File: config.mk
export PLATFORM = ihp-sg13g2
export DESIGN_NAME = dsp_uv_accum
export DESIGN_NICKNAME = d
export VERILOG_FILES = /design/src/rtl/dsp_uv_pkg.sv /design/src/rtl/dsp_uv_sum.sv /design/src/rtl/dsp_uv_accum.sv
export SDC_FILE = /design/constraint.sdc
export NUM_CORES = 1
export LEC_CHECK = 0
export BUFFER_PORTS_ARGS = -buffer_cell sg13g2_buf_2
export CAP_MARGIN = 0
export CORE_AREA = 18 18 346 186
export CTS_BUF_LIST = sg13g2_buf_16
export CTS_CLUSTER_DIAMETER = 50
export DETAILED_ROUTE_END_ITERATION = 10
export DIE_AREA = 0 0 364 204
export PLACE_DENSITY_LB_ADDON = 0.05
export RECOVER_POWER = 100
export SETUP_SLACK_MARGIN = 0.2
export SYNTH_ARGS = -nofsm -noshare
export SYNTH_HDL_FRONTEND = slang
export SYNTH_SLANG_ARGS = --single-unit
File: constraint.sdc
create_clock -name CLK -period 3.6 [get_ports CLK]
set_clock_uncertainty 0.15 [all_clocks]
set_input_delay 0.36 -clock CLK [delete_from_list [all_inputs] [get_ports CLK]]
set_output_delay 0.36 -clock CLK [all_outputs]
set_load 0.01 [all_outputs]
File: src/rtl/dsp_uv_pkg.sv
// Shared widths, accumulator op encodings and constants for the U/V accumulate stage.
package dsp_uv_pkg;

    localparam int unsigned UvW = 45;
    localparam int unsigned PW  = 48;

    typedef enum logic [1:0] {
        OpLoad  = 2'b00,
        OpAdd   = 2'b01,
        OpSub   = 2'b10,
        OpClear = 2'b11
    } opmode_e;

    localparam logic [PW-1:0]  PMax   = 48'h7FFF_FFFF_FFFF;
    localparam logic [PW-1:0]  PMin   = 48'h8000_0000_0000;
    // Idle partial-product pair value; two of these sum to zero mod 2^45.
    localparam logic [UvW-1:0] UvIdle = 45'h1000_0000_0000;

endpackage

File: src/rtl/dsp_uv_sum.sv
// Stage 1: folds the U/V partial products into a sign-extended product and
// pipelines the op/valid qualifiers alongside it.
module dsp_uv_sum
    import dsp_uv_pkg::*;
(
    input  logic           clk_i,
    input  logic           rst_ni,
    input  logic           cem_i,
    input  logic           valid_i,
    input  logic [UvW-1:0] u_i,
    input  logic [UvW-1:0] v_i,
    input  opmode_e        op_i,
    output logic [PW-1:0]  m_o,
    output logic           m_valid_o,
    output opmode_e        m_op_o
);

    logic [UvW-1:0] m45;
    logic [PW-1:0]  m_d, m_q;
    logic           m_valid_q;
    opmode_e        m_op_q;

    // Carry out of the 45-bit sum is intentionally dropped.
    always_comb begin
        m45 = u_i + v_i;
        m_d = {{(PW - UvW){m45[UvW-1]}}, m45};
    end

    always_ff @(posedge clk_i) begin
        if (!rst_ni) begin
            m_q       <= '0;
            m_valid_q <= 1'b0;
            m_op_q    <= OpLoad;
        end else if (cem_i) begin
            m_q       <= m_d;
            m_valid_q <= valid_i;
            m_op_q    <= op_i;
        end
    end

    assign m_o       = m_q;
    assign m_valid_o = m_valid_q;
    assign m_op_o    = m_op_q;

endmodule

File: src/rtl/dsp_uv_accum.sv
// Post-multiplier accumulate stage: U+V product into a 48-bit load/add/sub/clear
// accumulator with overflow flags, optional saturation and pattern detect.
module dsp_uv_accum
    import dsp_uv_pkg::*;
#(
    parameter bit            SATURATE = 1'b0,
    parameter logic [PW-1:0] PATTERN  = '0,
    parameter logic [PW-1:0] MASK     = '0
) (
    input  logic           CLK,
    input  logic           RSTP_B,
    input  logic           CEM,
    input  logic           CEP,
    input  logic           VALID_IN,
    input  logic [UvW-1:0] U,
    input  logic [UvW-1:0] V,
    input  logic [1:0]     OPMODE,
    output logic [PW-1:0]  P,
    output logic           P_VALID,
    output logic           OVERFLOW,
    output logic           UNDERFLOW,
    output logic           OVF_STICKY,
    output logic           PATDET
);

    logic [PW-1:0] m;
    logic          m_valid;
    opmode_e       m_op;

    dsp_uv_sum u_sum (
        .clk_i     (CLK),
        .rst_ni    (RSTP_B),
        .cem_i     (CEM),
        .valid_i   (VALID_IN),
        .u_i       (U),
        .v_i       (V),
        .op_i      (opmode_e'(OPMODE)),
        .m_o       (m),
        .m_valid_o (m_valid),
        .m_op_o    (m_op)
    );

    logic [PW-1:0] p_q, p_d;
    logic          p_valid_q;
    logic          ovf_q, ovf_d;
    logic          unf_q, unf_d;
    logic          sticky_q, sticky_d;
    logic          patdet_q, patdet_d;
    logic          fire;
    logic [PW:0]   sum49;
    logic          arith;

    always_comb begin
        fire     = CEP & m_valid;
        p_d      = p_q;
        ovf_d    = ovf_q;
        unf_d    = unf_q;
        sticky_d = sticky_q;
        patdet_d = patdet_q;
        sum49    = '0;
        arith    = (m_op == OpAdd) || (m_op == OpSub);

        if (fire) begin
            ovf_d = 1'b0;
            unf_d = 1'b0;
            unique case (m_op)
                OpLoad:  p_d = m;
                OpAdd:   sum49 = {p_q[PW-1], p_q} + {m[PW-1], m};
                OpSub:   sum49 = {p_q[PW-1], p_q} - {m[PW-1], m};
                OpClear: p_d = '0;
            endcase

            // Overflow shows as disagreement between the guard bit and the sign bit.
            if (arith) begin
                ovf_d = (sum49[PW] ^ sum49[PW-1]) & ~sum49[PW];
                unf_d = (sum49[PW] ^ sum49[PW-1]) & sum49[PW];
                if (SATURATE && ovf_d) begin
                    p_d = PMax;
                end else if (SATURATE && unf_d) begin
                    p_d = PMin;
                end else begin
                    p_d = sum49[PW-1:0];
                end
            end

            sticky_d = (m_op == OpClear) ? 1'b0 : (sticky_q | ovf_d | unf_d);
            patdet_d = (((p_d ^ PATTERN) & ~MASK) == '0);
        end
    end

    always_ff @(posedge CLK) begin
        if (!RSTP_B) begin
            p_q       <= '0;
            p_valid_q <= 1'b0;
            ovf_q     <= 1'b0;
            unf_q     <= 1'b0;
            sticky_q  <= 1'b0;
            patdet_q  <= 1'b0;
        end else begin
            p_q       <= p_d;
            p_valid_q <= fire;
            ovf_q     <= ovf_d;
            unf_q     <= unf_d;
            sticky_q  <= sticky_d;
            patdet_q  <= patdet_d;
        end
    end

    assign P          = p_q;
    assign P_VALID    = p_valid_q;
    assign OVERFLOW   = ovf_q;
    assign UNDERFLOW  = unf_q;
    assign OVF_STICKY = sticky_q;
    assign PATDET     = patdet_q;

endmodule

File: ihp-sg13g2_excerpts/config.mk
# Some lines of ihp-sg13g2/config.mk
# A value set with ?= is a default, which the design's own settings replace.
export DONT_USE_CELLS += \
sg13g2_lgcp_1 \
sg13g2_sighold \
sg13g2_slgcp_1 \
sg13g2_dfrbp_2
export IO_PLACER_V ?= Metal2
export IO_PLACER_H ?= Metal3
export MIN_ROUTING_LAYER    ?= Metal2
export MAX_ROUTING_LAYER    ?= Metal5
File: ihp-sg13g2_excerpts/tech.lef
# Some lines of ihp-sg13g2/lef/sg13g2_tech.lef
LAYER Metal1
  TYPE ROUTING ;
  DIRECTION HORIZONTAL ;
  PITCH 0.42 ;
  WIDTH 0.16 ;
END Metal1
LAYER Metal2
  TYPE ROUTING ;
  DIRECTION VERTICAL ;
  PITCH 0.48 ;
  WIDTH 0.20 ;
END Metal2
LAYER Metal3
  TYPE ROUTING ;
  DIRECTION HORIZONTAL ;
  PITCH 0.42 ;
  WIDTH 0.20 ;
END Metal3
LAYER Metal4
  TYPE ROUTING ;
  DIRECTION VERTICAL ;
  PITCH 0.48 ;
  WIDTH 0.20 ;
END Metal4
LAYER Metal5
  TYPE ROUTING ;
  DIRECTION HORIZONTAL ;
  PITCH 0.42 ;
  WIDTH 0.20 ;
END Metal5
# Some lines of ihp-sg13g2/lef/sg13g2_stdcell.lef
SITE CoreSite
  CLASS CORE ;
  SIZE 0.48 BY 3.78 ;
END CoreSite
File: ihp-sg13g2_excerpts/setRC.tcl
# Some lines of ihp-sg13g2/setRC.tcl
# Resistance in kohm and capacitance in pF, per um of wire. Final timing uses extracted values instead.
set_layer_rc -layer Metal2 -resistance 2.53519E-03 -capacitance 1.69121E-04
set_layer_rc -layer Metal3 -resistance 1.54329E-03 -capacitance 1.82832E-04
set_layer_rc -layer Metal4 -resistance 6.31424E-04 -capacitance 1.66454E-04
set_layer_rc -layer Metal5 -resistance 6.84051E-04 -capacitance 8.57431E-05
set_wire_rc -signal -resistance 2.07259E-03 -capacitance 1.73072E-04
set_wire_rc -clock -resistance 2.48603E-03 -capacitance 1.44812E-04
File: ihp-sg13g2_excerpts/cells.lib
/* An excerpt, not the whole library; the values are those that the flow read. It holds, for a
   selection of cell families, the type with the most total area after synthesis of the first run.
   It also covers part of the worst setup path after layout of the first run. Delay tables are given
   for some arcs of that path, cut to the rows and columns near its slews and loads. Of an arc's
   conditions, only those that set its delay on the path are kept. The other tables are samples, cut
   to their first index points. Other cells, attributes and tables are omitted. */
/* ihp-sg13g2/lib/sg13g2_stdcell_typ_1p20V_25C.lib */
library (sg13g2_stdcell_typ_1p20V_25C) {
  delay_model : table_lookup;
  capacitive_load_unit (1,pf);
  leakage_power_unit : "1pW";
  time_unit : "1ns";
  voltage_unit : "1V";
  nom_temperature : 25;
  nom_voltage : 1.2;
  operating_conditions (sg13g2_stdcell_typ_1p20V_25C) {
    process : 1;
    temperature : 25;
    voltage : 1.2;
  }
  lu_table_template (TIMING_DELAY_7x7ds1) {
    variable_1 : input_net_transition;
    variable_2 : total_output_net_capacitance;
  }
  power_lut_template (passive_POWER_7x1ds1) {
    variable_1 : input_transition_time;
  }
  cell (sg13g2_a221oi_1) {
    area : 14.5152;
    pin (Y) {
      direction : "output";
      function : "!((A1*A2)+(B1*B2)+C1)";
      max_capacitance : 0.3;
      timing () {
        related_pin : "B1";
        timing_sense : negative_unate;
        timing_type : combinational;
        when : "(A1 * !A2 * B2 * !C1)";
        cell_rise (TIMING_DELAY_7x7ds1) {
          index_1 ("0.0966, 0.174, 0.3294");
          index_2 ("0.001, 0.0234, 0.039");
          values ( \
            "0.122105, 0.32595, 0.464102", \
            "0.141586, 0.351917, 0.490416", \
            "0.169938, 0.40228, 0.54362" \
          );
        }
      }
    }
    pin (A1) {
      direction : "input";
      capacitance : 0.00296655;
    }
    pin (A2) {
      direction : "input";
      capacitance : 0.00300247;
    }
    pin (B1) {
      direction : "input";
      capacitance : 0.00292453;
    }
    pin (B2) {
      direction : "input";
      capacitance : 0.00302059;
    }
    pin (C1) {
      direction : "input";
      capacitance : 0.0028559;
    }
  }
  cell (sg13g2_and2_2) {
    area : 10.8864;
    pin (X) {
      direction : "output";
      function : "(A*B)";
      max_capacitance : 0.6;
      timing () {
        related_pin : "A";
        timing_sense : positive_unate;
        timing_type : combinational;
        cell_rise (TIMING_DELAY_7x7ds1) {
          index_1 ("0.0186, 0.0966, 0.174");
          index_2 ("0.001, 0.0468, 0.078");
          values ( \
            "0.0820807, 0.159907, 0.203916", \
            "0.118442, 0.19711, 0.241118", \
            "0.144467, 0.225039, 0.269157" \
          );
        }
      }
    }
    pin (A) {
      direction : "input";
      capacitance : 0.00253864;
    }
    pin (B) {
      direction : "input";
      capacitance : 0.00255322;
    }
  }
  cell (sg13g2_buf_1) {
    area : 7.2576;
    cell_leakage_power : 110.317;
    pin (X) {
      direction : "output";
      function : "A";
      max_capacitance : 0.3;
      timing () {
        related_pin : "A";
        timing_sense : positive_unate;
        timing_type : combinational;
        cell_fall (TIMING_DELAY_7x7ds1) {
          index_1 ("0.0186, 0.0966, 0.174");
          index_2 ("0.001, 0.0234");
          values ( \
            "0.0526983, 0.107891", \
            "0.0854813, 0.142136", \
            "0.105421, 0.163464" \
          );
        }
      }
    }
    pin (A) {
      direction : "input";
      capacitance : 0.00226339;
    }
  }
  cell (sg13g2_dfrbpq_1) {
    area : 48.9888;
    cell_leakage_power : 510.516;
    pin (Q) {
      direction : "output";
      function : "IQ";
      max_capacitance : 0.3;
    }
    pin (CLK) {
      direction : "input";
      capacitance : 0.00276968;
      internal_power () {
        rise_power (passive_POWER_7x1ds1) {
          index_1 ("0.0186, 0.0966, 0.174");
          values ( \
            "0.0110468, 0.0106605, 0.0106869" \
          );
        }
      }
    }
    pin (D) {
      direction : "input";
      capacitance : 0.00141962;
    }
    pin (RESET_B) {
      direction : "input";
      capacitance : 0.00508666;
    }
    ff (IQ,IQN) {
      clear : "RESET_B'";
      clocked_on : "CLK";
      next_state : "D";
    }
  }
  cell (sg13g2_nand4_1) {
    area : 10.8864;
    pin (Y) {
      direction : "output";
      function : "!(A*B*C*D)";
      max_capacitance : 0.3;
      timing () {
        related_pin : "A";
        timing_sense : negative_unate;
        timing_type : combinational;
        cell_fall (TIMING_DELAY_7x7ds1) {
          index_1 ("0.0186, 0.0966, 0.174, 0.3294");
          index_2 ("0.001, 0.0234, 0.039");
          values ( \
            "0.0571422, 0.23621, 0.358715", \
            "0.0832838, 0.269501, 0.392465", \
            "0.101703, 0.302745, 0.426483", \
            "0.128065, 0.362824, 0.492718" \
          );
        }
      }
    }
    pin (A) {
      direction : "input";
      capacitance : 0.00287103;
    }
    pin (B) {
      direction : "input";
      capacitance : 0.00301034;
    }
    pin (C) {
      direction : "input";
      capacitance : 0.00302907;
    }
    pin (D) {
      direction : "input";
      capacitance : 0.00299934;
    }
  }
  cell (sg13g2_nor2_1) {
    area : 7.2576;
    cell_leakage_power : 82.9235;
    pin (Y) {
      direction : "output";
      function : "!(A+B)";
      max_capacitance : 0.3;
    }
    pin (A) {
      direction : "input";
      capacitance : 0.00304068;
    }
    pin (B) {
      direction : "input";
      capacitance : 0.00291906;
    }
  }
  cell (sg13g2_o21ai_1) {
    area : 9.072;
    cell_leakage_power : 126.64;
    pin (Y) {
      direction : "output";
      function : "!((A1+A2)*B1)";
      max_capacitance : 0.3;
      timing () {
        related_pin : "A1";
        timing_sense : negative_unate;
        timing_type : combinational;
        cell_rise (TIMING_DELAY_7x7ds1) {
          index_1 ("0.0186, 0.0966");
          index_2 ("0.001, 0.0234");
          values ( \
            "0.0668415, 0.223627", \
            "0.0953483, 0.256032" \
          );
        }
      }
    }
    pin (A1) {
      direction : "input";
      capacitance : 0.00337155;
    }
    pin (A2) {
      direction : "input";
      capacitance : 0.0033406;
    }
    pin (B1) {
      direction : "input";
      capacitance : 0.00320963;
    }
  }
  cell (sg13g2_xnor2_1) {
    area : 14.5152;
    cell_leakage_power : 194.767;
    pin (Y) {
      direction : "output";
      function : "!(A^B)";
      max_capacitance : 0.3;
      timing () {
        related_pin : "B";
        timing_sense : positive_unate;
        timing_type : combinational;
        when : "A";
        cell_fall (TIMING_DELAY_7x7ds1) {
          index_1 ("0.0186, 0.0966, 0.174");
          index_2 ("0.001, 0.0234");
          values ( \
            "0.0719399, 0.16319", \
            "0.103958, 0.197621", \
            "0.124748, 0.219568" \
          );
        }
      }
    }
    pin (A) {
      direction : "input";
      capacitance : 0.00562179;
    }
    pin (B) {
      direction : "input";
      capacitance : 0.00508831;
    }
  }
}
Yosys cells after proc, flatten, opt, wreduce, memory -nomap -nowiden
Index checks and enable logic that the tools add are counted.
W data, S select, Z words.
- register bits: 101
- input port bits: 97
- output and inout bits: 53
- word-level logic and storage cells: 35
- add/sub/neg operators: 3
- eq/ne operators: 3
- multiplexer cells: 10
- bitwise logic cells: 7
- reduce and logical (&&, ||, !) cells: 3
- operator list (kind ; number):
    $pmux W49 S2 ; 1
    $mux W48 ; 2
    $pmux W48 S2 ; 1
    $add A48 B45 Y49 ; 1
    $mux W49 ; 1
    $sub A48 B45 Y49 ; 1
    $logic_not A48 Y1 ; 1
    $add A45 B45 Y45 ; 1
    $mux W1 ; 5
    $eq A2 B2 Y1 const B ; 2
    $and A1 B1 Y1 ; 3
    $eq A2 B1 Y1 const B ; 1
    $logic_not A2 Y1 ; 1
    $or A1 B1 Y1 ; 2
    $logic_or A1 B1 Y1 ; 1
    $not A1 Y1 ; 1
    $xor A1 B1 Y1 ; 1

Depth between registers and ports, before layout
Gate-level depths: netlist of the first run.
- depth after elaboration: 10
- depth in mapped cells: 32

Hierarchy
From an unflattened synthesis of the first run, not the netlist that was laid out.
- cells, all modules: 2369
- area, all modules: 27005.5 um^2
- modules (own cells, without submodules) (module ; times used ; cells an instance ; area an instance (um^2) ; sequential area each (um^2)):
    dsp_uv_accum ; 1 ; 1722 ; 18719.4 ; 2596.4
    dsp_uv_sum ; 1 ; 647 ; 8286.1 ; 2351.5

Worst setup path after synthesis of the first run
No wires, ideal clock.
- path type: register to register
- start point: reg u_sum.m_q[4], in the netlist u_sum.m_o[4]
- end point: reg patdet_q, in the netlist PATDET
- library setup time: 0.138 ns
- arrival: 3.602 ns
- path slack: -0.291 ns
- stages on the path, launching flop included: 32
- path buffers: 9
- period minus slack after synthesis: 3.891 ns
- path through: dfrbpq_1 -> buf_8 -> nor4_2 -> nand3_1 -> buf_2 -> a221oi_1 -> buf_4 -> or2_1 -> buf_2 -> nand2_1 -> nor4_2 -> a221oi_1 -> buf_4 -> o21ai_1 -> buf_4 -> and4_1 -> o21ai_1 -> a221oi_1 -> buf_4 -> a21o_1 -> buf_8 -> a21o_1 -> and3_1 -> buf_2 -> mux2_1 -> o21ai_1 -> and3_1 -> and4_1 -> nand4_1 -> nor4_2 -> nand4_1 -> a221oi_1
- longest elaborated chain between the ends: 6
- RTL lines (what ; line ; source):
    from (decl) ; dsp_uv_sum.sv:19 ; logic [PW-1:0] m_d, m_q;
    from (signal assigned) ; dsp_uv_sum.sv:35 ; m_q <= m_d;
    $sub A48 B45 Y49 or $add A48 B45 Y49 (tied branches) ; dsp_uv_accum.sv:69, dsp_uv_accum.sv:68 ;
    $pmux W49 S2 ; dsp_uv_accum.sv:66 ; unique case (m_op)
    $mux W49 ; dsp_uv_accum.sv:63 ; if (fire) begin
    $mux W48 * ; dsp_uv_accum.sv:74 ; if (arith) begin
    $mux W48 * ; dsp_uv_accum.sv:63 ;
    $logic_not A48 Y1 * ; dsp_uv_accum.sv:87 ; patdet_d = (((p_d ^ PATTERN) & ~MASK) == '0);
    to (signal assigned) ; dsp_uv_accum.sv:105 ; patdet_q <= patdet_d;
    to (decl) ; dsp_uv_accum.sv:48 ; logic patdet_q, patdet_d;
Every way passes the cells marked *; elsewhere a longest branch is shown, timed or not. The select of a mux whose other input is x is not followed.
A chain may end at the register's enable or synchronous reset.

Final worst setup path of the first run
- start point: reg u_sum.m_q[0], in the netlist u_sum.m_o[0]
- end point: reg patdet_q, in the netlist PATDET
The elaborated chain is that of the path after synthesis.

Cells and area after synthesis of the first run, for the excerpt's cell types
- instances and area (cell ; number ; total area (um^2)):
    dfrbpq_1 ; 101 ; 4947.9
    xnor2_1 ; 154 ; 2235.3
    nor2_1 ; 264 ; 1916.0
    buf_1 ; 257 ; 1865.2
    o21ai_1 ; 203 ; 1841.6
    a221oi_1 ; 59 ; 856.4
    nand4_1 ; 42 ; 457.2
    types not in the excerpt (31) ; 1268 ; 12546.9
    total ; 2348 ; 26666.5

Worst setup path after layout of the first run, arc by arc
With extracted wires. A load is pins plus wire; the timer also models wire resistance, so a delay can differ from the table's value at that load.
- path type: register to register
- clock arrival at the launching flip-flop: 0.2266 ns
- arc by arc (cell ; pins ; edge in and out ; input wire delay (ns) ; slew at the input (ns) ; fanout ; load (pF) ; arc delay (ns) ; output arrival (ns)):
    dfrbpq_2 ; CLK to Q ; rise to fall ; 0.0000 ; 0.0275 ; 2 ; 0.0115 ; 0.1854 ; 0.4120
    buf_2 ; A to X ; fall to fall ; 0.0001 ; 0.0311 ; 3 ; 0.0136 ; 0.0838 ; 0.4960
    or4_1 ; A to X ; fall to fall ; 0.0002 ; 0.0332 ; 4 ; 0.0276 ; 0.2888 ; 0.7849
    buf_1 ; A to X ; fall to fall ; 0.0008 ; 0.1161 ; 2 ; 0.0072 ; 0.1064 ; 0.8921
    buf_2 ; A to X ; fall to fall ; 0.0001 ; 0.0342 ; 2 ; 0.0094 ; 0.0796 ; 0.9718
    nand3_1 ; B to Y ; fall to rise ; 0.0001 ; 0.0275 ; 1 ; 0.0038 ; 0.0408 ; 1.0126
    nand4_1 ; B to Y ; rise to fall ; 0.0000 ; 0.0480 ; 1 ; 0.0048 ; 0.1115 ; 1.1242
    nor2b_2 ; B_N to Y ; fall to fall ; 0.0000 ; 0.1025 ; 2 ; 0.0168 ; 0.1296 ; 1.2538
    buf_1 ; A to X ; fall to fall ; 0.0002 ; 0.0508 ; 1 ; 0.0070 ; 0.0812 ; 1.3351
    o21ai_1 ; A1 to Y ; fall to rise ; 0.0001 ; 0.0317 ; 1 ; 0.0050 ; 0.1000 ; 1.4353
    o21ai_1 ; B1 to Y ; rise to fall ; 0.0000 ; 0.0856 ; 1 ; 0.0033 ; 0.0598 ; 1.4950
    buf_2 ; A to X ; fall to fall ; 0.0000 ; 0.0430 ; 2 ; 0.0196 ; 0.0973 ; 1.5924
    (+9 left out) ; - ; - ; - ; - ; - ; - ; - ; -
    and2_2 ; A to X ; rise to rise ; 0.0002 ; 0.0580 ; 2 ; 0.0193 ; 0.1315 ; 2.9171
    o21ai_1 ; A1 to Y ; rise to fall ; 0.0004 ; 0.0559 ; 1 ; 0.0086 ; 0.0925 ; 3.0099
    xnor2_1 ; B to Y ; fall to fall ; 0.0001 ; 0.0696 ; 1 ; 0.0071 ; 0.1180 ; 3.1281
    a22oi_1 ; B2 to Y ; fall to rise ; 0.0001 ; 0.0613 ; 2 ; 0.0090 ; 0.1132 ; 3.2413
    nand4_1 ; D to Y ; rise to fall ; 0.0001 ; 0.1354 ; 1 ; 0.0089 ; 0.1826 ; 3.4240
    buf_4 ; A to X ; fall to fall ; 0.0001 ; 0.1392 ; 1 ; 0.0060 ; 0.1170 ; 3.5411
    nor4_2 ; D to Y ; fall to rise ; 0.0000 ; 0.0248 ; 1 ; 0.0096 ; 0.1166 ; 3.6577
    and4_1 ; C to X ; rise to rise ; 0.0002 ; 0.1392 ; 1 ; 0.0074 ; 0.2000 ; 3.8578
    nand4_1 ; A to Y ; rise to fall ; 0.0001 ; 0.0556 ; 1 ; 0.0092 ; 0.1359 ; 3.9938
    nor4_2 ; D to Y ; fall to rise ; 0.0001 ; 0.1468 ; 1 ; 0.0146 ; 0.1824 ; 4.1764
    nand4_1 ; A to Y ; rise to fall ; 0.0003 ; 0.1867 ; 1 ; 0.0049 ; 0.1390 ; 4.3157
    a221oi_1 ; B1 to Y ; fall to rise ; 0.0000 ; 0.1127 ; 1 ; 0.0026 ; 0.1407 ; 4.4564
- arrival: 4.4565 ns
- data required time: 3.5329 ns
- path slack: -0.9236 ns

==> results of run 1 <==
-- power breakdown --
group / switching (mW) / internal [mW] / total (mW)
sequential: 0.0608 / 1.61 / 1.67
clock: 0.405 / 0.692 / 1.10
combinational: 1.08 / 0.846 / 1.93
total: 1.55 / 3.14 / 4.69
-- placed cells by master (no fill, tap or decap), drive strengths merged, types with 18 or more instances in the layout --
master,synthesis,layout
buf,321,1053
nor2,270,270
nand2,216,216
o21ai,203,203
a21oi,203,203
xnor2,154,154
tiehi,1,101
dfrbpq,101,101
nand3,100,100
inv,88,99
nor3,90,90
and2,67,67
a221oi,59,59
a21o,53,53
xor2,52,52
nor2b,46,46
nand4,42,42
mux2,42,42
a22oi,40,40
nor4,39,39
or2,37,37
nand2b,30,30
and3,26,26
nand3b,20,20
and4,18,18
-- stage by stage --
stage	TNS (ps)	area, um2	utilization (%)	setup slack [ps]	hold WS [ps]
finish	-12000	35100	64.4	-924	127
global route	-18400	35100	64.4	-1090	106
CTS	-7160	33800	62.1	-768	86.3
detailed placement	-9730	31600	58.0	-894	128
global placement	-8550	31600	58.0	-833	123
floorplan	-236	27500	-	-230	137
-- area by class of cell --
class,instances,area (um2)
Sequential cell,101,4960
Inverter,88,479
Clock inverter,11,59.9
Timing Repair Buffer,1037,8830
Multi-Input combinational cell,1837,19200
Fill cell,3051,19400
Tie cell,101,733
Clock buffer,17,771
-- what timing repair did --
| action | CTS | global route |
|---|---|---|
| setup buffers | 129 | 82 |
| gates cloned | 0 | 0 |
| resized for setup | 74 | 125 |
| pin swaps | 107 | 127 |
| setup endpoints to repair | 27 | 38 |
| hold endpoints to repair | 0 | 0 |
-- registers in the layout, summed over array words and instances, names as in the netlist --
register,flops
u_sum.m_op_o,2
PATDET,1
OVERFLOW,1
u_sum.m_valid_o,1
P,48
P_VALID,1
OVF_STICKY,1
UNDERFLOW,1
u_sum.m_o,45
-- worst reg2reg max path, delay by kind of cell, from the launching register on --
kind | cells | stage delay, ps
simple gates | 13 | 1910
buf+inv | 10 | 1070
compound gates | 8 | 940
flops | 1 | 190
xor+xnor | 1 | 120
-- final timing paths --
path | start | end | slack (ps) | cells after the start
hold / removal | OVF_STICKY$_SDFFE_PN0P_ | OVF_STICKY$_SDFFE_PN0P_ | 130 | 2
setup / recovery | u_sum.m_o[0]$_SDFFE_PN0P_ | PATDET$_SDFFE_PN0P_ | -920 | 32
setup reg to reg | u_sum.m_o[0]$_SDFFE_PN0P_ | PATDET$_SDFFE_PN0P_ | -920 | 32
hold reg to reg | OVF_STICKY$_SDFFE_PN0P_ | OVF_STICKY$_SDFFE_PN0P_ | 130 | 2
-- logic make-up (layout without fill, tap and decap cells) --
logic type | after synthesis | count (layout) | share of synthesized area [%]
flip-flops | 101 | 101 | 18.6
multiplexers | 42 | 42 | 2.86
buffers and inverters | 409 | 1153 | 11.5
AO/OA/AOI/OAI | 558 | 558 | 21.3
XOR/XNOR | 206 | 206 | 11.2
AND/OR/NAND/NOR | 1031 | 1031 | 34.5
other | 1 | 101 | 0.0272
-- layer usage --
metal | global-route usage [%] | vias to the layer above | share of wire [%]
Metal4 | 0.316 | 90 | 4.7
Metal2 | 26.4 | 8673 | 39
Metal3 | 29.6 | 837 | 54
Metal1 | - | 9598 | -
Metal5 | 1.24 | - | 2.7
==> impl_results.md, run 1 <==
* Status: finished with violations
* Violated checks: fanout limit, setup timing
* WL Metal4 at 4080 um
* Post-DP HPWL at 69100 um
* Cell mode on critical path: nand4_1
* Metal3 wire len at 47000 um
* DRT Metal2 WL at 33900 um
* Synth cell count leaders: 264 x nor2_1, 257 x buf_1, 214 x nand2_1
* CTS tree: done
* Detail Route Antenna Nets at 0
* Largest net degree at the start of global routing at 17
* Max-slew headroom at 87.4%
* CTS sink cnt at 101
* Die area at 74300 um2
* GPL Wtd Cong at 0.558
* Router iterations before antenna repair at 5
* Endpoints failing hold at 0
* Crit path kind: flip-flop to flip-flop
* WL per Instance at 27.4 um
* Tot Pwr at 4.69 mW
* Final setup viols at 27
* Fin crit period at 4520 ps
* CTS clock-pin slew for the worst setup and hold paths at 30 ps
* Final worst slack at -924 ps
* Tap Cells at 0
* Maximum Capacitance Violations at 0
* Core area at 54400 um2
* Row cnt at 44
* Total Nets Final at 3280
* Remaining global-route overflow at 0
* Worst Path Required at 3530 ps
* Vias per inst at 6.01
* Remaining DRCs at 0
* Tcrit/Tclk final at 126%
* Worst path bufs/invs at 10
* Tot GR Track Use at 14.6%
* Crit Path Max Fanout at 5
* Final slew viol count at 0
* Initial antenna violation count at 0
* Routed vias at 19200
* Mapped Area at 26700 um2
* Ys flop type: dfrbpq_1
* Post-synth top area share at 18.6%
* Critical path startpoint category: flip-flop
* Proportion of layout cells with a drive suffix above 1 at 12.7%
* Vias in the first global route at 18900
* Synth Warn # at 1
* Synth area leader: dfrbpq_1
* Slowest stage delay, CP at 290 ps
* H-tree levels at 4
* RSZ-0062 raised after global routing: true
* Hold/Removal Path Class: flip-flop to flip-flop
* Hold_buf cts at 0
* I/O pin count at 150
* Pleak at 1390 nW
* Worst Tran Pin Value at 316 ps
* CTS Root Cell: buf_16
* 1st-iter DRT viols at 1329
* Most common cell in the netlist: nor2_1
* Gate Count Post-Synth at 2348
* Max clock buf depth at 2
* Final wirelength at 87300 um
* Crit-path leading delay family: simple AND/OR/NAND/NOR gates
* Chip width at 364 um
* CP Capture Type: flip-flop
* Ant diodes at 0
* Critical Path Slowest Stage Cell: or4_1
* Placed insts at 2953
* Top post-synthesis cells by area: dfrbpq_1 19%, xnor2_1 8.4%, nor2_1 7.2%
* Die Span Y at 204 um
* CTS Buf Count at 17
* IO buf count at 149
* Pwr/cell area at 134 nW/um2
* P&R area growth vs syn at 31.5%
* Clk Latency, worst-skew pair at 230 ps
* CP Data Arrival Time at 4460 ps
* Seq/Total Area, Yosys at 18.6%
* First-pass GRT wire length at 127000 um
* Max Clock Freq at 221 MHz
* VDD IR max at 4.21 mV
* Pins over their fanout limit at 1
* Initial Util at 49.0%
* Finished Layout Cells at 3192
* FF+latch count, synth at 101
* Distinct cells, synth at 38
* Synth Area per Inst at 11.4 um2
Power figures use the tool's default switching activity.
==> inputs of run 2 (changes only) <==
--- a/config.mk
+++ b/config.mk
@@ -18,3 +18,4 @@
 export SYNTH_ARGS = -nofsm -noshare
 export SYNTH_HDL_FRONTEND = slang
 export SYNTH_SLANG_ARGS = --single-unit
+export TNS_END_PERCENT = 20
==> impl_results.md, run 2 (same netlist as run 1, synthesis figures left out) <==
* Status: finished with violations (unchanged)
* Violated checks: fanout limit, setup timing (unchanged)
* Final wirelength at 81100 um (was 87300 um)
* Critical path startpoint category: flip-flop (unchanged)
* Pwr/cell area at 139 nW/um2 (was 134 nW/um2)
* Tot Pwr at 4.55 mW (was 4.69 mW)
* Router iterations before antenna repair at 5 (unchanged)
* Crit Path Max Fanout at 5 (unchanged)
* RSZ-0062 raised after global routing: true (unchanged)
* CTS sink cnt at 101 (unchanged)
* WL Metal4 at 2580 um (was 4080 um)
* Proportion of layout cells with a drive suffix above 1 at 10.1% (was 12.7%)
* Remaining DRCs at 0 (unchanged)
* Cell mode on critical path: buf_1 (was nand4_1)
* Detail Route Antenna Nets at 0 (unchanged)
* Pins over their fanout limit at 1 (unchanged)
* Max-slew headroom at 83.3% (was 87.4%)
* Tot GR Track Use at 13.9% (was 14.6%)
* Max Clock Freq at 226 MHz (was 221 MHz)
* Commonest cells after routing, fill and taps aside: 650 x buf_1, 260 x nor2_1, 211 x nand2_1, 203 x o21ai_1, 186 x a21oi_1 (was 786 x buf_1, 247 x nor2_1, 206 x nand2_1, 203 x o21ai_1, 197 x buf_2)
* Vias in the first global route at 18300 (was 18900)
* Total Nets Final at 3093 (was 3280)
* Routed vias at 18200 (was 19200)
* CTS tree: done (unchanged)
* Max clock buf depth at 2 (unchanged)
* CP Data Arrival Time at 4390 ps (was 4460 ps)
* CP Launch Point: u_sum.m_o[1]$_SDFFE_PN0P_ (was u_sum.m_o[0]$_SDFFE_PN0P_)
* Remaining global-route overflow at 0 (unchanged)
* Post-DP HPWL at 66900 um (was 69100 um)
* Seq pwr share at 36.8% (was 35.5%)
* VDD IR max at 8.36 mV (was 4.21 mV)
* Fin crit period at 4430 ps (was 4520 ps)
* First-pass GRT wire length at 121000 um (was 127000 um)
* CP Capture Type: flip-flop (unchanged)
* Post-route cell area at 32700 um2 (was 35100 um2)
* Maximum Capacitance Violations at 0 (unchanged)
* 1st-iter DRT viols at 1085 (was 1329)
* IO buf count at 149 (unchanged)
* Clk Latency, worst-skew pair at 240 ps (was 230 ps)
* Final setup viols at 18 (was 27)
* GPL Wtd Cong at 0.542 (was 0.558)
* Initial Util at 49.0% (unchanged)
* Tcrit/Tclk final at 123% (was 126%)
* Metal3 wire len at 45100 um (was 47000 um)
* Pleak at 1480 nW (was 1390 nW)
* Most common cell after layout, fill and taps aside: buf_1 (unchanged)
* Crit path to: P[26]$_SDFFE_PN0P_ (was PATDET$_SDFFE_PN0P_)
* CTS Root Cell: buf_16 (unchanged)
* Final Util at 60.1% (was 64.4%)
* Worst Path Required at 3560 ps (was 3530 ps)
* Sw Pwr at 1.50 mW (was 1.55 mW)
* I/O pin count at 150 (unchanged)
* RR Endpoint: P[26]$_SDFFE_PN0P_ (was PATDET$_SDFFE_PN0P_)
* Worst Tran Pin Value at 418 ps (was 316 ps)
* Initial antenna violation count at 0 (unchanged)
* CTS Buf Count at 17 (unchanged)
* Ant diodes at 0 (unchanged)
* DRT Metal2 WL at 32400 um (was 33900 um)
* Tap Cells at 0 (unchanged)
* Max FFs per register at 48 (unchanged)
* Die Span Y at 204 um (unchanged)
* P&R area growth vs syn at 22.8% (was 31.5%)
* Placed cell area at 31000 um2 (was 31600 um2)
* Pint at 3.05 mW (was 3.14 mW)
* Final worst slack at -827 ps (was -924 ps)
* Final slew viol count at 0 (unchanged)
* Vias per inst at 6.07 (was 6.01)
* Reg-to-reg startpoint: u_sum.m_o[1]$_SDFFE_PN0P_ (was u_sum.m_o[0]$_SDFFE_PN0P_)
* Chip width at 364 um (unchanged)
* Worst hold slack at 146 ps (was 127 ps)
* Max layer used: Metal5 (unchanged)
* H-tree levels at 4 (unchanged)
* Worst r2r path cells at 41 (was 32)
* Switching part of the total power at 32.9% (was 33.0%)
* Hold/Removal Path Class: flip-flop to flip-flop (unchanged)
* Fill cells at 3257 (was 3051)
* Crit path kind: flip-flop to flip-flop (unchanged)
* Combinational share of power at 38.7% (was 41.1%)
* Row cnt at 44 (unchanged)
* R2R setup slack at -830 ps (was -920 ps)
* WL per Instance at 27.0 um (was 27.4 um)
* Die area at 74300 um2 (unchanged)
* Endpoints failing hold at 0 (unchanged)
* Clock power share at 24.5% (was 23.4%)
* Largest net degree at the start of global routing at 17 (unchanged)
* Critical Path Slowest Stage Cell: and4_2 (was or4_1)
* Slowest stage delay, CP at 240 ps (was 290 ps)
* CTS clock-pin slew for the worst setup and hold paths at 30 ps (about the same)
* Core area at 54400 um2 (unchanged)
## run 2: cell count changes in the layout (fill, tap and decap cells not counted), sizes merged
cell	delta
dlygate4sd3	-1
buf	-186
## run 2: worst min-delay path by stage
stage | cells past startpoint | from | to | slack (ps)
floorplan | 2 | u_sum.m_valid_o$_SDFFE_PN0P_ | u_sum.m_valid_o$_SDFFE_PN0P_ | 140
detailed placement | 2 | UNDERFLOW$_SDFFE_PN0P_ | UNDERFLOW$_SDFFE_PN0P_ | 140
finish | 2 | UNDERFLOW$_SDFFE_PN0P_ | UNDERFLOW$_SDFFE_PN0P_ | 150
global route | 3 | VALID_IN | u_sum.m_valid_o$_SDFFE_PN0P_ | 100
CTS | 3 | VALID_IN | u_sum.m_valid_o$_SDFFE_PN0P_ | 130
global placement | 2 | UNDERFLOW$_SDFFE_PN0P_ | UNDERFLOW$_SDFFE_PN0P_ | 140
## run 2: metrics by stage
step / worst slack [ps] / std cells / setup TNS, ps
global route: -1010 / 3005 / -12830
floorplan: -237 / 2448 / -280
global placement: -600 / 2903 / -5540
detailed placement: -765 / 2903 / -6500
finish: -827 / 3005 / -7210
CTS: -602 / 2977 / -5210
## run 2: power groups by stage
stage	combinational (mW)	sequential (mW)	clock, mW
after global placement	1.57	1.68	0
after global routing	1.90	1.68	1.17
final	1.76	1.67	1.12
after detailed placement	1.61	1.68	0
after CTS	1.66	1.67	1.12
after floorplan	1.08	1.63	0
## run 2: area by class of cell
class	instances	area (um2)	area share (%)
Clock buffer	17	771	2.36
Clock inverter	11	59.9	0.183
Inverter	88	479	1.46
Multi-Input combinational cell	1837	18900	57.8
Sequential cell	101	4960	15.1
Tie cell	101	733	2.24
Timing Repair Buffer	850	6800	20.8
## run 2: per-layer routing
layer	track usage [%]	up-vias
Metal5	0.560	-
Metal4	0.155	45
Metal3	28.7	622
Metal2	25.5	8328
Metal1	-	9242
## run 2: what timing repair did
item,in CTS,in global routing
hold buffers,0,0
setup endpoints to repair,24,40
gates resized for setup,31,53
pin swaps,41,52
setup buffers,46,28
## run 2: critical path: cells and delay by family (launching register included)
kind	cells	cell delay, ps
AOI/OAI and AO/OA	5	720
xor gates and xnor gates	1	120
buffers and inverters	25	1990
DFF	1	210
and+or+nand+nor	10	1110
==> inputs of run 3 (changes only) <==
--- a/config.mk
+++ b/config.mk
@@ -5,13 +5,13 @@
 export SDC_FILE = /design/constraint.sdc
 export NUM_CORES = 1
 export LEC_CHECK = 0
-export BUFFER_PORTS_ARGS = -buffer_cell sg13g2_buf_2
 export CAP_MARGIN = 0
 export CORE_AREA = 18 18 346 186
 export CTS_BUF_LIST = sg13g2_buf_16
 export CTS_CLUSTER_DIAMETER = 50
 export DETAILED_ROUTE_END_ITERATION = 10
 export DIE_AREA = 0 0 364 204
+export DONT_BUFFER_PORTS = 1
 export PLACE_DENSITY_LB_ADDON = 0.05
 export RECOVER_POWER = 100
 export SETUP_SLACK_MARGIN = 0.2
==> impl_results.md, run 3 (same netlist as run 1, synthesis figures left out) <==
* Status: finished with violations (unchanged)
* Violated checks: fanout limit, setup timing (unchanged)
* CTS sink cnt at 101 (unchanged)
* Worst Tran Pin Value at 429 ps (was 418 ps)
* Initial Util at 49.0% (unchanged)
* Detail Route Antenna Nets at 0 (unchanged)
* Critical path startpoint category: flip-flop (unchanged)
* Final wirelength at 80800 um (was 81100 um)
* VDD IR max at 6.06 mV (was 8.36 mV)
* CTS Buf Count at 17 (unchanged)
* Pins over their fanout limit at 1 (unchanged)
* Hold/Removal Path Class: primary input to flip-flop (was flip-flop to flip-flop)
* Placed insts at 2752 (was 2903)
* RSZ-0062 raised after global routing: true (unchanged)
* Commonest cells after routing, fill and taps aside: 611 x buf_1, 257 x nor2_1, 208 x nand2_1, 203 x o21ai_1, 185 x a21oi_1 (was 650 x buf_1, 260 x nor2_1, 211 x nand2_1, 203 x o21ai_1, 186 x a21oi_1)
* H-tree levels at 4 (unchanged)
* Max-slew headroom at 82.9% (was 83.3%)
* Most common cell after layout, fill and taps aside: buf_1 (unchanged)
* CP Capture Type: flip-flop (unchanged)
* Tcrit/Tclk final at 126% (was 123%)
* Initial antenna violation count at 0 (unchanged)
* WL Metal4 at 2670 um (was 2580 um)
* Vias in the first global route at 17800 (was 18300)
* CTS clock-pin slew for the worst setup and hold paths at 30 ps (about the same)
* Vias per inst at 6.18 (was 6.07)
* Max FFs per register at 48 (unchanged)
* First-pass GRT wire length at 120000 um (was 121000 um)
* Hold path startpoint: CEM (was UNDERFLOW$_SDFFE_PN0P_)
* Worst r2r path cells at 31 (was 41)
* GPL Wtd Cong at 0.565 (was 0.542)
* Proportion of layout cells with a drive suffix above 1 at 7.08% (was 10.1%)
* Remaining global-route overflow at 0 (unchanged)
* Worst hold slack at 63.3 ps (was 146 ps)
* Tot GR Track Use at 13.9% (about the same)
* Hold depth at 1 (was 2)
* Reg-to-reg startpoint: u_sum.m_op_o[1]$_SDFFE_PN0P_ (was u_sum.m_o[1]$_SDFFE_PN0P_)
* DRT Metal2 WL at 30100 um (was 32400 um)
* Final TNS setup at -7690 ps (was -7210 ps)
* CP Data Arrival Time at 4450 ps (was 4390 ps)
* Routed vias at 17700 (was 18200)
* Total Nets Final at 2954 (was 3093)
* Remaining DRCs at 0 (unchanged)
* Final worst slack at -924 ps (was -827 ps)
* Largest net degree at the start of global routing at 60 (was 17)
* Ant diodes at 0 (unchanged)
* Crit path kind: flip-flop to flip-flop (unchanged)
* Max clock buf depth at 2 (unchanged)
* Core area at 54400 um2 (unchanged)
* 1st-iter DRT viols at 1018 (was 1085)
* Die area at 74300 um2 (unchanged)
* R2R setup slack at -920 ps (was -830 ps)
* Final slew viol count at 0 (unchanged)
* CTS Root Cell: buf_16 (unchanged)
* Maximum Capacitance Violations at 0 (unchanged)
* Placed cell area at 29700 um2 (was 31000 um2)
* Router iterations before antenna repair at 7 (was 5)
* Pwr/cell area at 142 nW/um2 (was 139 nW/um2)
* Max Clock Freq at 221 MHz (was 226 MHz)
* Clk Latency, worst-skew pair at 240 ps (about the same)
* Finished Layout Cells at 2866 (was 3005)
* Pleak at 1550 nW (was 1480 nW)
* Crit Path Max Fanout at 8 (was 5)
* Post-route cell area at 31600 um2 (was 32700 um2)
* IO buf count at 0 (was 149)
* Slowest stage delay, CP at 250 ps (was 240 ps)
* CTS tree: done (unchanged)
* Chip width at 364 um (unchanged)
* Critical Path Slowest Stage Cell: or4_1 (was and4_2)
* Row cnt at 44 (unchanged)
* Hold_buf cts at 0 (unchanged)
* Fin crit period at 4520 ps (was 4430 ps)
* RR Endpoint: PATDET$_SDFFE_PN0P_ (was P[26]$_SDFFE_PN0P_)
* Endpoints failing hold at 0 (unchanged)
* I/O pin count at 150 (unchanged)
* WL per Instance at 28.2 um (was 27.0 um)
* Final setup viols at 17 (was 18)
* Die Span Y at 204 um (unchanged)
* Worst Path Required at 3530 ps (was 3560 ps)
* Metal3 wire len at 47500 um (was 45100 um)
* Tot Pwr at 4.49 mW (was 4.55 mW)
* Post-DP HPWL at 66600 um (was 66900 um)
* Tap Cells at 0 (unchanged)
* P&R area growth vs syn at 18.4% (was 22.8%)
* Hold-critical path endpoint: u_sum.m_o[44]$_SDFFE_PN0P_ (was UNDERFLOW$_SDFFE_PN0P_)
## run 3: changes by cell type in the layout (fill, tap and decap cells not counted), moves of 2 or more
cell and delta:
buf_2 -103, buf_1 -39, dfrbpq_1 +3, nand2_2 +3, buf_4 +2, nor4_1 +3
nor2_1 -3, nor4_2 -3, nor2_2 +3, and2_1 +3, and2_2 -3, nand2_1 -3
dfrbpq_2 -3
## run 3: worst max-delay path, delay by kind of cell, from the launching register on
family	cells	cell delay, ps
AO/OA/AOI/OAI	5	710
XOR/XNOR	1	150
multiplexers	1	200
AND/OR/NAND/NOR	14	2080
flip-flops	1	180
buffers and inverters	10	900
## run 3: cell type report
| type | count | area [um2] |
|---|---|---|
| repair buffers | 711 | 5640 |
| inverters | 88 | 479 |
| multi-input cells | 1837 | 18900 |
| clock inverters | 11 | 59.9 |
| flip-flops and latches | 101 | 4950 |
| tie cells | 101 | 733 |
| clock buffers | 17 | 771 |
| fillers | 3257 | 22900 |
## run 3: how the worst max path moves through the flow
stage                                  from                   to  slack (ps)
2_1_floorplan     u_sum.m_o[7]$_SDFFE_PN0P_  PATDET$_SDFFE_PN0P_        -240
3_3_place_gp     u_sum.m_o[10]$_SDFFE_PN0P_   P[46]$_SDFFE_PN0P_        -850
3_5_place_dp     u_sum.m_o[10]$_SDFFE_PN0P_  PATDET$_SDFFE_PN0P_        -940
4_1_cts           u_sum.m_o[0]$_SDFFE_PN0P_  PATDET$_SDFFE_PN0P_        -740
5_1_grt           u_sum.m_o[1]$_SDFFE_PN0P_   P[23]$_SDFFE_PN0P_       -1180
6_report       u_sum.m_op_o[1]$_SDFFE_PN0P_  PATDET$_SDFFE_PN0P_        -920
## run 3: through the flow
step / util [%] / setup slack (ps)
2_1_floorplan: - / -237
3_3_place_gp: 54.6 / -853
3_5_place_dp: 54.6 / -935
4_1_cts: 57.2 / -741
5_1_grt: 58.0 / -1180
6_report: 58.0 / -924
## run 3: routing by layer
layer | share of wire [%] | vias to the layer above | global-route usage, %
Metal5 | 0.75 | - | 0.161
Metal4 | 3.3 | 49 | 0.0689
Metal3 | 59 | 650 | 30.6
Metal2 | 37 | 8058 | 23.9
Metal1 | - | 8959 | -
## run 3: what timing repair did
action                     CTS  global route
setup buffers               58            28
cloned                       0             0
setup endpoints to repair   25            37
resized for setup           33            48
pin swaps                   61            48
## run 3: power by group
| part | total, mW | internal, mW | switching, mW |
|---|---|---|---|
| logic | 1.71 | 0.739 | 0.966 |
| clock network | 1.11 | 0.692 | 0.417 |
| registers | 1.67 | 1.61 | 0.0665 |
| total | 4.49 | 3.04 | 1.45 |
